<file path="src/rtl/uart_tx_if.sv">
// rtl/uart_tx_if.sv - valid/ready byte handshake into the UART transmitter
interface uart_tx_if #(
  parameter int DATASIZE = 8
);
  logic [DATASIZE-1:0] txData;
  logic                txValid;
  logic                txReady;

  modport master (output txData, output txValid, input txReady);
  modport slave  (input txData, input txValid, output txReady);
endinterface

</file>
<file path="src/rtl/uart_tx.sv">
// rtl/uart_tx.sv - buffered UART transmitter: byte FIFO feeding a start/data/parity/stop serialiser
module uart_tx #(
  parameter int DATASIZE   = 8,
  parameter int CLKSPERBIT = 868,
  parameter int PARITY     = 0,
  parameter int STOPBITS   = 1,
  parameter int FIFODEPTH  = 16,
  parameter int ADDRSIZE   = 4
) (
  input  logic              clk,
  input  logic              rstN,
  uart_tx_if.slave          tx,
  output logic              txOut,
  output logic              busy,
  output logic [ADDRSIZE:0] fifoCount
);
  localparam int TW = $clog2(CLKSPERBIT);
  localparam int BW = (DATASIZE > 1) ? $clog2(DATASIZE) : 1;

  typedef enum logic [2:0] {IDLE, START, DATA, PAR, STOP} state_t;

  state_t              state, state_nxt;
  logic [TW-1:0]       timer;
  logic [BW-1:0]       bitcnt;
  logic [DATASIZE-1:0] shift, shift_nxt, head;
  logic                par_bit, par_nxt;
  logic [DATASIZE-1:0] mem [FIFODEPTH];
  logic [ADDRSIZE-1:0] wrPtr, rdPtr;
  logic                push, pop, bit_end, fifo_nonempty, txout_d;

  assign fifo_nonempty = (fifoCount != '0);
  assign tx.txReady    = (fifoCount != (ADDRSIZE+1)'(FIFODEPTH));
  assign push          = tx.txValid && tx.txReady;
  assign bit_end       = (timer == TW'(CLKSPERBIT - 1));
  assign head          = mem[rdPtr];

  // Next state; pop happens from IDLE or at the very end of the last stop bit
  always_comb begin
    state_nxt = state;
    pop       = 1'b0;
    case (state)
      IDLE:  if (fifo_nonempty) begin
               pop       = 1'b1;
               state_nxt = START;
             end
      START: if (bit_end) state_nxt = DATA;
      DATA:  if (bit_end && bitcnt == BW'(DATASIZE - 1))
               state_nxt = (PARITY != 0) ? PAR : STOP;
      PAR:   if (bit_end) state_nxt = STOP;
      STOP:  if (bit_end && bitcnt == BW'(STOPBITS - 1)) begin
               if (fifo_nonempty) begin
                 pop       = 1'b1;
                 state_nxt = START;
               end else begin
                 state_nxt = IDLE;
               end
             end
      default: state_nxt = IDLE;
    endcase
  end

  always_comb begin
    shift_nxt = shift;
    par_nxt   = par_bit;
    if (pop) begin
      shift_nxt = head;
      par_nxt   = (PARITY == 1) ? ~^head : ^head;
    end else if (state == DATA && bit_end) begin
      shift_nxt = shift >> 1;
    end
  end

  // Line value for the cycle after the edge, so txOut can be a plain register
  always_comb begin
    txout_d = 1'b1;
    case (state_nxt)
      START:   txout_d = 1'b0;
      DATA:    txout_d = shift_nxt[0];
      PAR:     txout_d = par_nxt;
      default: txout_d = 1'b1;
    endcase
  end

  always_ff @(posedge clk or negedge rstN) begin
    if (!rstN) begin
      state   <= IDLE;
      timer   <= '0;
      bitcnt  <= '0;
      shift   <= '0;
      par_bit <= 1'b0;
      txOut   <= 1'b1;
      busy    <= 1'b0;
    end else begin
      state   <= state_nxt;
      shift   <= shift_nxt;
      par_bit <= par_nxt;
      txOut   <= txout_d;
      busy    <= (state_nxt != IDLE);
      if (state == IDLE || state_nxt != state || bit_end)
        timer <= '0;
      else
        timer <= timer + 1'b1;
      if (state_nxt != state)
        bitcnt <= '0;
      else if (bit_end)
        bitcnt <= bitcnt + 1'b1;
    end
  end

  always_ff @(posedge clk or negedge rstN) begin
    if (!rstN) begin
      wrPtr     <= '0;
      rdPtr     <= '0;
      fifoCount <= '0;
    end else begin
      if (push) wrPtr <= wrPtr + 1'b1;
      if (pop)  rdPtr <= rdPtr + 1'b1;
      case ({push, pop})
        2'b10:   fifoCount <= fifoCount + 1'b1;
        2'b01:   fifoCount <= fifoCount - 1'b1;
        default: fifoCount <= fifoCount;
      endcase
    end
  end

  always_ff @(posedge clk) begin
    if (push) mem[wrPtr] <= tx.txData;
  end
endmodule

</file>
<file path="src/flat_wrapper.sv">
// flat-port wrapper written by rule: the top's interface ports become plain ports
module uart_tx_flat 
#(
  parameter int DATASIZE   = 8,
  parameter int CLKSPERBIT = 868,
  parameter int PARITY     = 0,
  parameter int STOPBITS   = 1,
  parameter int FIFODEPTH  = 16,
  parameter int ADDRSIZE   = 4
)
  (clk, rstN, txOut, busy, fifoCount, tx_txData, tx_txValid, tx_txReady);
  uart_tx_if #(.DATASIZE(DATASIZE)) tx_i ();
  input  logic clk;
  input  logic rstN;
  output logic txOut;
  output logic busy;
  output logic [ADDRSIZE:0] fifoCount;
  input wire logic [$bits(tx_i.txData)-1:0] tx_txData;
  input wire logic [$bits(tx_i.txValid)-1:0] tx_txValid;
  output wire logic [$bits(tx_i.txReady)-1:0] tx_txReady;
  assign tx_i.txData = tx_txData;
  assign tx_i.txValid = tx_txValid;
  assign tx_txReady = tx_i.txReady;
  uart_tx #(.DATASIZE(DATASIZE), .CLKSPERBIT(CLKSPERBIT), .PARITY(PARITY), .STOPBITS(STOPBITS), .FIFODEPTH(FIFODEPTH), .ADDRSIZE(ADDRSIZE)) u_core (.clk(clk), .rstN(rstN), .tx(tx_i), .txOut(txOut), .busy(busy), .fifoCount(fifoCount));
endmodule
</file>
<file path="config.mk">
export PLATFORM = asap7
export DESIGN_NAME = uart_tx_flat
export DESIGN_NICKNAME = d
export VERILOG_FILES = /design/src/rtl/uart_tx_if.sv /design/src/rtl/uart_tx.sv /design/src/flat_wrapper.sv
export SDC_FILE = /design/constraint.sdc
export NUM_CORES = 1
export LEC_CHECK = 0
export BUFFER_PORTS_ARGS = -buffer_cell BUFx2_ASAP7_75t_R
export CAP_MARGIN = 30
export CORE_MARGIN = 1
export CORE_UTILIZATION = 35
export CORNER = TC
export DETAILED_ROUTE_END_ITERATION = 16
export GPL_ROUTABILITY_DRIVEN = 0
export HOLD_SLACK_MARGIN = 2.0
export SKIP_CTS_REPAIR_TIMING = 1
export SKIP_LAST_GASP = 1
export SLEW_MARGIN = 20
export SYNTH_ARGS = -nofsm -noshare
export SYNTH_HDL_FRONTEND = slang
export SYNTH_SLANG_ARGS = --single-unit
</file>
<file path="constraint.sdc">
# times in ps, capacitances in fF
create_clock -name clk -period 390 [get_ports clk]
set_clock_uncertainty 10 [all_clocks]
set_input_delay 78 -clock clk [delete_from_list [all_inputs] [get_ports clk]]
set_output_delay 78 -clock clk [all_outputs]
set_load 1 [all_outputs]
</file>
<file path="asap7_excerpts/config.mk">
# From asap7/config.mk (excerpt)
# The design's config.mk overrides what is set with ?=.
export DONT_USE_CELLS          = *x1p*_ASAP7* *xp*_ASAP7*
export DONT_USE_CELLS          += SDF* ICG*
export IO_PLACER_H             ?= M4
export IO_PLACER_V             ?= M5
export PLACE_DENSITY ?= 0.60
export MIN_ROUTING_LAYER       ?= M2
export MIN_CLK_ROUTING_LAYER   ?= M4
export MAX_ROUTING_LAYER       ?= M7
</file>
<file path="asap7_excerpts/tech.lef">
# From asap7/lef/asap7_tech_1x_201209.lef (excerpt)
LAYER M1
  TYPE ROUTING ;
  DIRECTION VERTICAL ;
  PITCH 0.036 ;
  WIDTH 0.018 ;
END M1
LAYER M2
  TYPE ROUTING ;
  DIRECTION HORIZONTAL ;
  WIDTH 0.018 ;
  PITCH 0.045 0.036 ;
END M2
LAYER M3
  TYPE ROUTING ;
  DIRECTION VERTICAL ;
  PITCH 0.036 ;
  WIDTH 0.018 ;
END M3
LAYER M4
  TYPE ROUTING ;
  DIRECTION HORIZONTAL ;
  PITCH 0.048 ;
  WIDTH 0.024 ;
END M4
LAYER M5
  TYPE ROUTING ;
  DIRECTION VERTICAL ;
  PITCH 0.048 ;
  WIDTH 0.024 ;
END M5
LAYER M6
  TYPE ROUTING ;
  DIRECTION HORIZONTAL ;
  PITCH 0.064 ;
  WIDTH 0.032 ;
END M6
LAYER M7
  TYPE ROUTING ;
  DIRECTION VERTICAL ;
  PITCH 0.064 ;
  WIDTH 0.032 ;
  TYPE ROUTING ;
  DIRECTION VERTICAL ;
END M7
# From asap7/lef/asap7sc7p5t_28_R_1x_220121a.lef (excerpt)
SITE asap7sc7p5t
  CLASS CORE ;
  SIZE 0.054 BY 0.270 ;
END asap7sc7p5t
</file>
<file path="asap7_excerpts/setRC.tcl">
# From asap7/setRC.tcl (excerpt)
# kohm/um and fF/um, for estimates until the routed wires are extracted.
set_layer_rc -layer M2 -resistance 4.62311E-02 -capacitance 1.84542E-01
set_layer_rc -layer M3 -resistance 3.63251E-02 -capacitance 1.53955E-01
set_layer_rc -layer M4 -resistance 2.03083E-02 -capacitance 1.89434E-01
set_layer_rc -layer M5 -resistance 1.93005E-02 -capacitance 1.71593E-01
set_layer_rc -layer M6 -resistance 1.18619E-02 -capacitance 1.76146E-01
set_layer_rc -layer M7 -resistance 1.25311E-02 -capacitance 1.47030E-01
set_wire_rc -signal -resistance 3.23151E-02 -capacitance 1.73323E-01
set_wire_rc -clock -resistance 5.13971E-02 -capacitance 1.44549E-01
</file>
<file path="asap7_excerpts/cells.lib">
/* An excerpt, not the whole library; the values are those that the flow read. Cells: for some kinds
   of gate, the type with the most instances after synthesis of the first run. Some cells of the
   worst setup path after layout of the first run are included. Delay tables are given for some arcs
   of that path, cut to the rows and columns near its slews and loads. Of an arc's conditions, only
   those that set its delay on the path are kept. Further tables are examples, with their first few
   index points only. Units and nominal conditions, the same in each file, are given once. Other
   cells, attributes and tables are omitted. */
/* asap7/lib/NLDM/asap7sc7p5t_AO_RVT_TT_nldm_211120.lib.gz */
library (asap7sc7p5t_AO_RVT_TT_nldm_211120) {
  delay_model : table_lookup;
  capacitive_load_unit (1,ff);
  leakage_power_unit : "1pW";
  time_unit : "1ps";
  voltage_unit : "1V";
  nom_temperature : 25;
  nom_voltage : 0.7;
  operating_conditions (PVT_0P7V_25C) {
    process : 1;
    temperature : 25;
    voltage : 0.7;
  }
  power_lut_template (power_template_7x7_x1) {
    variable_1 : input_transition_time;
    variable_2 : total_output_net_capacitance;
  }
  cell (AO21x1_ASAP7_75t_R) {
    area : 0.08748;
    leakage_power () {
      value : 121.333;
    }
    pin (Y) {
      direction : output;
      function : "(A1 * A2) + (B)";
      internal_power () {
        related_pin : "B";
        when : "(!A1 * !A2)";
        rise_power (power_template_7x7_x1) {
          index_1 ("5, 10, 20");
          index_2 ("0.72, 1.44, 2.88");
          values ( \
            "0.101072, 0.105126, 0.108445", \
            "0.096912, 0.100737, 0.104178", \
            "0.092836, 0.0960597, 0.100402" \
          );
        }
      }
    }
    pin (A1) {
      direction : input;
      capacitance : 0.556025;
    }
    pin (A2) {
      direction : input;
      capacitance : 0.57002;
    }
    pin (B) {
      direction : input;
      capacitance : 0.570737;
    }
  }
}
/* asap7/lib/NLDM/asap7sc7p5t_INVBUF_RVT_TT_nldm_220122.lib.gz */
library (asap7sc7p5t_INVBUF_RVT_TT_nldm_211120) {
  cell (INVx1_ASAP7_75t_R) {
    area : 0.04374;
    leakage_power () {
      value : 51.1588;
    }
    pin (Y) {
      direction : output;
      function : "!A";
    }
    pin (A) {
      direction : input;
      capacitance : 0.619928;
    }
  }
}
/* asap7/lib/NLDM/asap7sc7p5t_SEQ_RVT_TT_nldm_220123.lib */
library (asap7sc7p5t_SEQ_RVT_TT_nldm_220123) {
  power_lut_template (passive_power_template_7x1) {
    variable_1 : input_transition_time;
  }
  cell (DFFHQNx1_ASAP7_75t_R) {
    area : 0.2916;
    leakage_power () {
      value : 229.737;
    }
    pin (QN) {
      direction : output;
      function : "IQN";
    }
    pin (CLK) {
      direction : input;
      capacitance : 0.474736;
      internal_power () {
        when : "(!D * !QN)";
        fall_power (passive_power_template_7x1) {
          index_1 ("5, 10");
          values ( \
            "0.573837, 0.570405" \
          );
        }
      }
    }
    pin (D) {
      direction : input;
      capacitance : 0.558822;
    }
    ff (IQN,IQNN) {
      clocked_on : "CLK";
      next_state : "!D";
    }
  }
}
/* asap7/lib/NLDM/asap7sc7p5t_SIMPLE_RVT_TT_nldm_211120.lib.gz */
library (asap7sc7p5t_SIMPLE_RVT_TT_nldm_211120) {
  lu_table_template (delay_template_7x7_x1) {
    variable_1 : input_net_transition;
    variable_2 : total_output_net_capacitance;
  }
  cell (AND3x1_ASAP7_75t_R) {
    area : 0.08748;
    pin (Y) {
      direction : output;
      function : "(A * B * C)";
      timing () {
        related_pin : "A";
        timing_sense : positive_unate;
        timing_type : combinational;
        cell_rise (delay_template_7x7_x1) {
          index_1 ("20, 40, 80");
          index_2 ("0.72, 1.44, 2.88");
          values ( \
            "26.0651, 29.7847, 36.242", \
            "30.938, 34.7693, 41.3084", \
            "37.527, 41.366, 47.9587" \
          );
        }
      }
    }
    pin (A) {
      direction : input;
      capacitance : 0.589755;
    }
    pin (B) {
      direction : input;
      capacitance : 0.553015;
    }
    pin (C) {
      direction : input;
      capacitance : 0.55229;
    }
  }
  cell (FAx1_ASAP7_75t_R) {
    area : 0.20412;
    pin (CON) {
      direction : output;
      function : "(!A * !B) + (!A * !CI) + (!B * !CI)";
      timing () {
        related_pin : "CI";
        timing_sense : negative_unate;
        timing_type : combinational;
        when : "(A * !B)";
        cell_fall (delay_template_7x7_x1) {
          index_1 ("5, 10, 20");
          index_2 ("2.88, 5.76");
          values ( \
            "26.7797, 43.4338", \
            "28.4641, 45.1133", \
            "31.6901, 48.2413" \
          );
        }
      }
    }
    pin (SN) {
      direction : output;
      function : "(A * B * !CI) + (A * !B * CI) + (!A * B * CI) + (!A * !B * !CI)";
    }
    pin (A) {
      direction : input;
      capacitance : 1.82696;
    }
    pin (B) {
      direction : input;
      capacitance : 1.99671;
    }
    pin (CI) {
      direction : input;
      capacitance : 1.49446;
    }
  }
  cell (NAND2x1_ASAP7_75t_R) {
    area : 0.08748;
    leakage_power () {
      value : 91.2355;
    }
    pin (Y) {
      direction : output;
      function : "(!A) + (!B)";
    }
    pin (A) {
      direction : input;
      capacitance : 0.990183;
    }
    pin (B) {
      direction : input;
      capacitance : 0.990331;
    }
  }
  cell (NAND2x2_ASAP7_75t_R) {
    area : 0.1458;
    pin (Y) {
      direction : output;
      function : "(!A) + (!B)";
      timing () {
        related_pin : "B";
        timing_sense : negative_unate;
        timing_type : combinational;
        cell_fall (delay_template_7x7_x1) {
          index_1 ("20, 40");
          index_2 ("1.44, 2.88");
          values ( \
            "10.3667, 13.2746", \
            "13.0418, 17.0663" \
          );
        }
      }
    }
    pin (A) {
      direction : input;
      capacitance : 1.92205;
    }
    pin (B) {
      direction : input;
      capacitance : 2.03952;
    }
  }
  cell (NOR2x1_ASAP7_75t_R) {
    area : 0.08748;
    leakage_power () {
      value : 82.0628;
    }
    pin (Y) {
      direction : output;
      function : "(!A * !B)";
    }
    pin (A) {
      direction : input;
      capacitance : 1.00136;
    }
    pin (B) {
      direction : input;
      capacitance : 1.01718;
    }
  }
  cell (NOR2x2_ASAP7_75t_R) {
    area : 0.1458;
    pin (Y) {
      direction : output;
      function : "(!A * !B)";
      timing () {
        related_pin : "A";
        timing_sense : negative_unate;
        timing_type : combinational;
        cell_rise (delay_template_7x7_x1) {
          index_1 ("20, 40");
          index_2 ("1.44, 2.88");
          values ( \
            "13.3093, 16.5588", \
            "16.4824, 20.3832" \
          );
        }
      }
    }
    pin (A) {
      direction : input;
      capacitance : 1.93079;
    }
    pin (B) {
      direction : input;
      capacitance : 2.05083;
    }
  }
}
</file>
# ---- Use of the excerpt's cells after synthesis of the first run
# lib_cell n area_um2
set synth_cell_usage {}
lappend synth_cell_usage {AO21x1 150 13.122}
lappend synth_cell_usage {NOR2x1 140 12.247}
lappend synth_cell_usage {DFFHQNx1 128 37.325}
lappend synth_cell_usage {INVx1 81 3.543}
lappend synth_cell_usage {NAND2x1 71 6.211}
lappend synth_cell_usage {AND3x1 22 1.925}
lappend synth_cell_usage {FAx1 2 0.408}
lappend synth_cell_usage {NOR2x2 1 0.146}
lappend synth_cell_usage {{other types (30)} 302 42.967}
lappend synth_cell_usage {{all cells} 897 117.894}

# ---- Worst setup path after layout of the first run, arc by arc
# With extracted wires. A load is pins plus wire; the timer also models wire resistance, so a delay can differ from the table's value at that load.
dict set report layout_path_start {
  path_kind {register to register}
  launch_clock_arrival_ps 85.8
}
# lib_cell pins edges wire_delay_in_ps in_slew_ps output_load_fF cell_delay_ps
set layout_arcs {}
lappend layout_arcs {DFFASRHQNx1 {CLK -> QN} {rise -> fall} 0.0 17.5 2.68 70.1}
lappend layout_arcs {NOR2x2 {A -> Y} {fall -> rise} 0.2 37.2 1.42 15.9}
lappend layout_arcs {AND5x1 {A -> Y} {rise -> rise} 0.1 18.0 1.08 38.9}
lappend layout_arcs {AND5x2 {B -> Y} {rise -> rise} 0.1 19.3 2.83 41.6}
lappend layout_arcs {NAND2x2 {B -> Y} {rise -> fall} 0.2 22.5 2.48 12.8}
lappend layout_arcs {AOI221x1 {A2 -> Y} {fall -> rise} 0.4 14.9 1.89 23.8}
lappend layout_arcs {NAND2x1 {A -> Y} {rise -> fall} 0.1 37.9 1.34 15.5}
lappend layout_arcs {INVx1 {A -> Y} {fall -> rise} 0.1 19.0 1.53 15.2}
lappend layout_arcs {FAx1 {CI -> CON} {rise -> fall} 0.1 18.3 3.41 34.1}
lappend layout_arcs {FAx1 {B -> CON} {fall -> rise} 0.3 57.6 1.81 45.5}
lappend layout_arcs {AND3x1 {A -> Y} {rise -> rise} 0.1 57.3 0.69 33.6}
lappend layout_arcs {AO21x1 {B -> Y} {rise -> rise} 0.1 13.4 1.14 18.2}
lappend layout_arcs {XNOR2x2 {B -> Y} {rise -> rise} 0.1 15.0 0.62 23.4}
dict set report layout_capture {
  arrival_ps 476.4
  t_required_ps 445.2
  path_slack_ps -31.2
}

==> flow_summary.toml, run 1 <==
[outcome]
failed_checks = "negative setup slack"
outcome = "finished, violations left"

[layout]
synthToLayoutAreaGrowth_pct = 11.1
drive_gt1_frac = 0.239
fin_area_um2 = 131
diodes = 0
finalNetCount = 975

[clocking]
cts_htree_levels = 4
clock_sinks = 168
clk_pin_slew_ps = 18
cts_tree = "built"
clock_path_buffers = 2
numCtsBuffers = 17
clock_latency_ps = 87
cts_root_buffer = "BUFx4"

[yosys]
ys_seq_area_frac = 0.445
yosys.area.top_type = "DFFHQNx1"
synth_cells = 897
synth_common_cells = "150 x AO21x1, 140 x NOR2x1, 128 x DFFHQNx1"
synth_flop_cell = "DFFHQNx1"
ys_top_cells_by_area = "DFFHQNx1 32%, DFFASRHQNx1 13%, AO21x1 11%, NOR2x1 10%, NAND2x1 5.3%"
async_reset_ff_frac = 0.238
yosysMostFrequentCell = "AO21x1"
syn_area_um2 = 118
synth-seq-cells = 168
postSynthAreaPerCell_um2 = 0.131
yosys_warnings = 1
yosysUniqueCellTypes = 38
synth.top_cell.area_share = 0.317

[global_route]
grt_usage = 0.0667
grt_max_degree = 44
grt-ovfl-total = 0
grt_pass1_vias = 6881
grt_pass1_wl_mm = 3.47

[power]
seq_power_share = 0.467
combPwrFrac = 0.332
intPower_mw = 1.59
finalPower_mw = 2.27
p_sw_mw = 0.684
p_sw_frac = 0.301
power.density_mw_per_mm2 = 17300
p_leak_nw = 110
ir_drop_v = 0.00387
clkPwrFrac = 0.200

[critical_path]
cpPeakStageDelay_ps = 70
crit_top_cell = "FAx1"
worst_path_max_delay_cell = "DFFASRHQNx1"
endpoint_kind = "register"
cp_data_arrival_time_ps = 476
crit_path_start_kind = "register"
worst-setup-path-type = "register to register"
critPathMaxFanout = 3
required_ps = 445
path_cells = "NOR2x2 -> AND5x1 -> AND5x2 -> NAND2x2 -> AOI221x1 -> NAND2x1 -> INVx1 -> FAx1 -> FAx1 -> AND3x1 -> AO21x1 -> XNOR2x2"

[timing]
finalCriticalPeriod_ps = 421
tightestPinTransition_ps = 183
rsz0062_at_grt = "true"
fmax_ghz = 2.37
fin_hold_ws_ps = 9.84
final.period_utilization = 1.08
fin_ws_ps = -31.2
slew_headroom = 0.427
finalMaxSlewViolations = 0
finalSetupViolCount = 2
hold_viol = 0

[route]
num_vias = 7684
drt-total-wl_mm = 2.21
drtAntennaViolNets = 0
dr.pass1.iters = 4
wire_per_inst_um = 2.00
drtIter0Drc = 195
vias_per_cell = 6.93
drc = 0

[floorplanning]
dieHeight_um = 20.4
floorplan.die_area_um2 = 414
row_count = 67
dieWidth_um = 20.4
start_util = 0.356
io_pins = 19
core-area_um2 = 331

[place]
hpwl_mm = 1.44
io_buffers = 18
pre_cts_ws_ps = -21.3
dpl_cell_area_um2 = 125

[job]
max_cap_violations = 0

[min_path]
hold_class = "input pin to asynchronous set/reset pin"
flip-flops by register name (all words and copies together) (netlist names):
register,count
u_core.rdPtr,4
u_core.txOut,1
u_core.shift,8
u_core.mem,128
u_core.fifoCount,5
u_core.timer,10
u_core.bitcnt,3
u_core.state,3
u_core.par_bit,1
u_core.wrPtr,4
u_core.busy,1
critical path, delay by kind of cell (launching register included):
family / cells / cell delay (ps)
and+or+nand+nor: 6 / 158
xor gates and xnor gates: 1 / 23
adders and majority gates: 2 / 80
AOI/OAI and AO/OA: 2 / 42
DFF: 1 / 70
buffers and inverters: 1 / 15
layer usage:
metal  track usage  wire length [um]
M7               0                 0
M4          0.0176               135
M3           0.127              1040
M2           0.165               999
M5          0.0170                40
M6               0                 0
cells in the final DEF (no fill, tap or decap), types with 4 or more instances in the layout:
master / synthesis / routed
OR3x1: 22 / 22
AND4x1: 8 / 8
AO22x1: 9 / 9
DFFHQNx1: 128 / 128
OR4x1: 7 / 7
OR2x2: 9 / 9
AND3x2: 7 / 7
AO21x1: 150 / 150
BUFx3: 9 / 40
INVx1: 81 / 81
OA21x2: 7 / 7
NAND2x1: 71 / 70
BUFx12f: 0 / 4
OA211x2: 52 / 52
BUFx2: 48 / 20
BUFx6f: 3 / 6
DFFASRHQNx1: 40 / 40
TIEHIx1: 1 / 40
BUFx10: 0 / 18
AND2x2: 32 / 32
NOR2x1: 140 / 140
AND3x1: 22 / 22
AO221x1: 7 / 7
OA33x2: 6 / 6
XNOR2x2: 13 / 13
final timing paths:
check | from | endpoint | slack, ps | cells after the start
min in group clk | tx_txData[6] | u_core.mem[7][6] | 29 | 2
worst max-delay path | u_core.timer[0] | u_core.fifoCount[3] | -31 | 12
worst max register to register | u_core.timer[0] | u_core.fifoCount[3] | -31 | 12
worst min-delay path | rstN | u_core.fifoCount[0] | 10 | 1
worst min register to register | u_core.mem[11][6] | u_core.mem[11][6] | 57 | 2
max in group asynchronous | rstN | u_core.txOut | 269 | 1
layout make-up:
| type | count | area, um2 |
|---|---|---|
| inverters | 81 | 3.54 |
| clock inverters | 7 | 0.846 |
| fillers | 1599 | 200 |
| multi-input cells | 586 | 57.0 |
| well taps | 134 | 3.91 |
| tie cells | 40 | 1.75 |
| flip-flops and latches | 168 | 52.5 |
| repair buffers | 68 | 6.74 |
| clock buffers | 25 | 4.71 |
stage by stage:
| step | cells | util | setup TNS (ps) |
|---|---|---|---|
| floorplan | 936 | - | -94.3 |
| global placement | 1075 | 0.377 | -18.4 |
| detailed placement | 1075 | 0.377 | -27.8 |
| CTS | 1107 | 0.394 | -40.9 |
| global route | 1109 | 0.396 | -70.9 |
| finish | 1109 | 0.396 | -39.4 |
cell families after synthesis:
group,count (synthesis),share of synthesized area
simple gates,328,0.252
compound gates,241,0.207
flops,168,0.445
buf+inv,142,0.0711
xor+xnor,15,0.0205
fa+ha+maj,2,0.00346
other cells,1,0.000371
power by group through the flow:
stage               combinational, mW  sequential (mW)  clock (mW)
detailed placement              0.751             1.08           0
CTS                             0.755             1.06       0.460
finish                          0.755             1.06       0.454
global placement                0.746             1.08           0
global route                    0.798             1.07       0.477
floorplan                       0.680             1.06           0
No activity file was read; power rests on OpenSTA's default activity.
==> run 2, diff against run 1 <==
--- a/config.mk
+++ b/config.mk
@@ -8,11 +8,12 @@
 export BUFFER_PORTS_ARGS = -buffer_cell BUFx2_ASAP7_75t_R
 export CAP_MARGIN = 30
 export CORE_MARGIN = 1
-export CORE_UTILIZATION = 35
+export CORE_UTILIZATION = 45
 export CORNER = TC
 export DETAILED_ROUTE_END_ITERATION = 16
 export GPL_ROUTABILITY_DRIVEN = 0
 export HOLD_SLACK_MARGIN = 2.0
+export PLACE_DENSITY = 0.65
 export SKIP_CTS_REPAIR_TIMING = 1
 export SKIP_LAST_GASP = 1
 export SLEW_MARGIN = 20
==> constraint.sdc (replaced) <==
# times in ps, capacitances in fF
create_clock -name clk -period 390 [get_ports clk]
set_clock_uncertainty 10 [all_clocks]
set_input_delay 78 -clock clk [delete_from_list [all_inputs] [get_ports clk]]
set_output_delay 78 -clock clk [all_outputs]
set_load 5 [all_outputs]
==> run 2 against run 1 <==
The flow still finishes with violations (negative setup slack). Core utilization grew 12 points. Global-route usage is 1.5 points higher. Via count fell by 0.96%. Die area decreased by 20%. Critical path type unchanged. Largest cell class unchanged. Largest power group unchanged.
==> flow_summary.toml, run 2 (synthesized netlist as in run 1, its figures left out) <==
[outcome]
failed_checks = "negative setup slack"
outcome = "finished, violations left"

[route]
drt-total-wl_mm = 2.26
drt-m2-wl_um = 974
dr.pass1.iters = 4
drc = 0
drtIter0Drc = 161
wire_per_inst_um = 2.05
route.m4.wl_um = 127
m3WireLength_mm = 1.13
num_vias = 7610
drtAntennaViolNets = 0
vias_per_cell = 6.92

[timing]
finalCriticalPeriod_ps = 410
hold_viol = 0
fin_tns_setup_ps = -23.2
tightestPinTransition_ps = 115
slew_headroom = 0.641
fmax_ghz = 2.44
rsz0062_at_grt = "true"
finalMaxSlewViolations = 0
finalSetupViolCount = 2
final.period_utilization = 1.05
fin_ws_ps = -19.5

[floorplanning]
row_count = 59
floorplan.die_area_um2 = 331
io_pins = 19
dieWidth_um = 18.2
start_util = 0.458
core-area_um2 = 257
dieHeight_um = 18.2

[layout]
synthToLayoutAreaGrowth_pct = 11.7
top_regs = "u_core.mem x128, u_core.timer x10, u_core.shift x8"
layout_commonest_cell = "AO21x1"
diodes = 0
finalNetCount = 982
final_util = 0.512
drive_gt1_frac = 0.251
largest-register = "u_core.mem"
final_cell_mix = "150 x AO21x1, 140 x NOR2x1, 128 x DFFHQNx1"
fill_cells = 1311
largest_reg_flops = 128

[critical_path]
critPathMaxFanout = 3
path_cells = "NOR2x2 -> AND5x2 -> AND5x2 -> NAND2x1 -> AOI221x1 -> NAND2x1 -> INVx1 -> FAx1 -> FAx1 -> AND3x1 -> AO21x1 -> XNOR2x2"
endpoint_kind = "register"
cp_data_arrival_time_ps = 470
crit_path_start_kind = "register"
worst_path_max_delay_cell = "DFFASRHQNx1"
worst-setup-path-type = "register to register"
cpPeakStageDelay_ps = 68
path_delay_family = "simple AND/OR/NAND/NOR gates"
required_ps = 450
crit_buf_inv = 1

[power]
finalPower_mw = 2.25
p_leak_nw = 111
ir_drop_v = 0.00429
power.density_mw_per_mm2 = 17100

[clocking]
clock_latency_ps = 86
clock_sinks = 168
cts_htree_levels = 4
cts_root_buffer = "BUFx4"
clk_pin_slew_ps = 19
numCtsBuffers = 17
clock_path_buffers = 2
cts_tree = "built"

[global_route]
grt-ovfl-total = 0
grt_pass1_vias = 6774
grt_pass1_wl_mm = 3.42
grt_usage = 0.0819
grt_max_degree = 29

[job]
max_cap_violations = 0

[min_path]
hold_class = "input pin to asynchronous set/reset pin"

[place]
io_buffers = 18
hpwl_mm = 1.49
==> run 2: layout make-up <==
cell class	count	area [um2]	area share
inverters	81	3.57	0.0271
well taps	118	3.44	0.0261
clock buffers	18	3.44	0.0261
multi-input cells	586	57.3	0.435
tie cells	40	1.75	0.0133
clock inverters	13	2.27	0.0173
flip-flops and latches	168	52.5	0.399
repair buffers	75	7.39	0.0561
==> run 2: worst paths after layout <==
check                           slack [ps]            start  cells after the start             endpoint
worst max-delay path                   -20  u_core.timer[1]                     12  u_core.fifoCount[3]
worst min-delay path                     7             rstN                      2      u_core.timer[9]
worst max register to register         -20  u_core.timer[1]                     12  u_core.fifoCount[3]
worst min register to register          57  u_core.shift[7]                      2      u_core.shift[7]
max in group asynchronous              273             rstN                      3      u_core.state[2]
min in group clk                        28     tx_txData[5]                      2     u_core.mem[9][5]
==> run 2: worst reg2reg max path: stages, from the launching register on <==
cell,delay (ps)
DFFASRHQNx1,68
NOR2x2,18
AND5x2,25
AND5x2,24
NAND2x1,16
AOI221x1,27
NAND2x1,31
INVx1,19
FAx1,40
FAx1,38
AND3x1,27
AO21x1,22
XNOR2x2,28
==> run 2: through the flow <==
stage                     setup WS (ps)  cells  hold WS (ps)  area [um2]
final                             -19.5   1099          6.98         132
after global routing              -34.3   1099          5.68         132
after CTS                         -27.5   1087         -6.53         130
after detailed placement          -24.3   1056          57.2         124
after global placement            -20.2   1056          57.5         124
after floorplan                   -48.9    936          41.3         120
==> run 2: routing by layer <==
| metal | share of wire | up-vias | GRT usage |
|---|---|---|---|
| M1 | - | 3091 | - |
| M2 | 0.43 | 4233 | 0.197 |
| M3 | 0.50 | 255 | 0.168 |
| M4 | 0.056 | 31 | 0.0181 |
| M5 | 0.012 | 0 | 0.0159 |
| M6 | 0 | 0 | 0 |
| M7 | 0 | - | 0 |
==> run 2: report_power, final <==
| group | total, mW | switching (mW) | internal [mW] | leakage, nW |
|---|---|---|---|---|
| clock network | 0.424 | 0.220 | 0.204 | 6.90 |
| registers | 1.06 | 0.171 | 0.888 | 36.3 |
| logic | 0.762 | 0.322 | 0.440 | 67.6 |
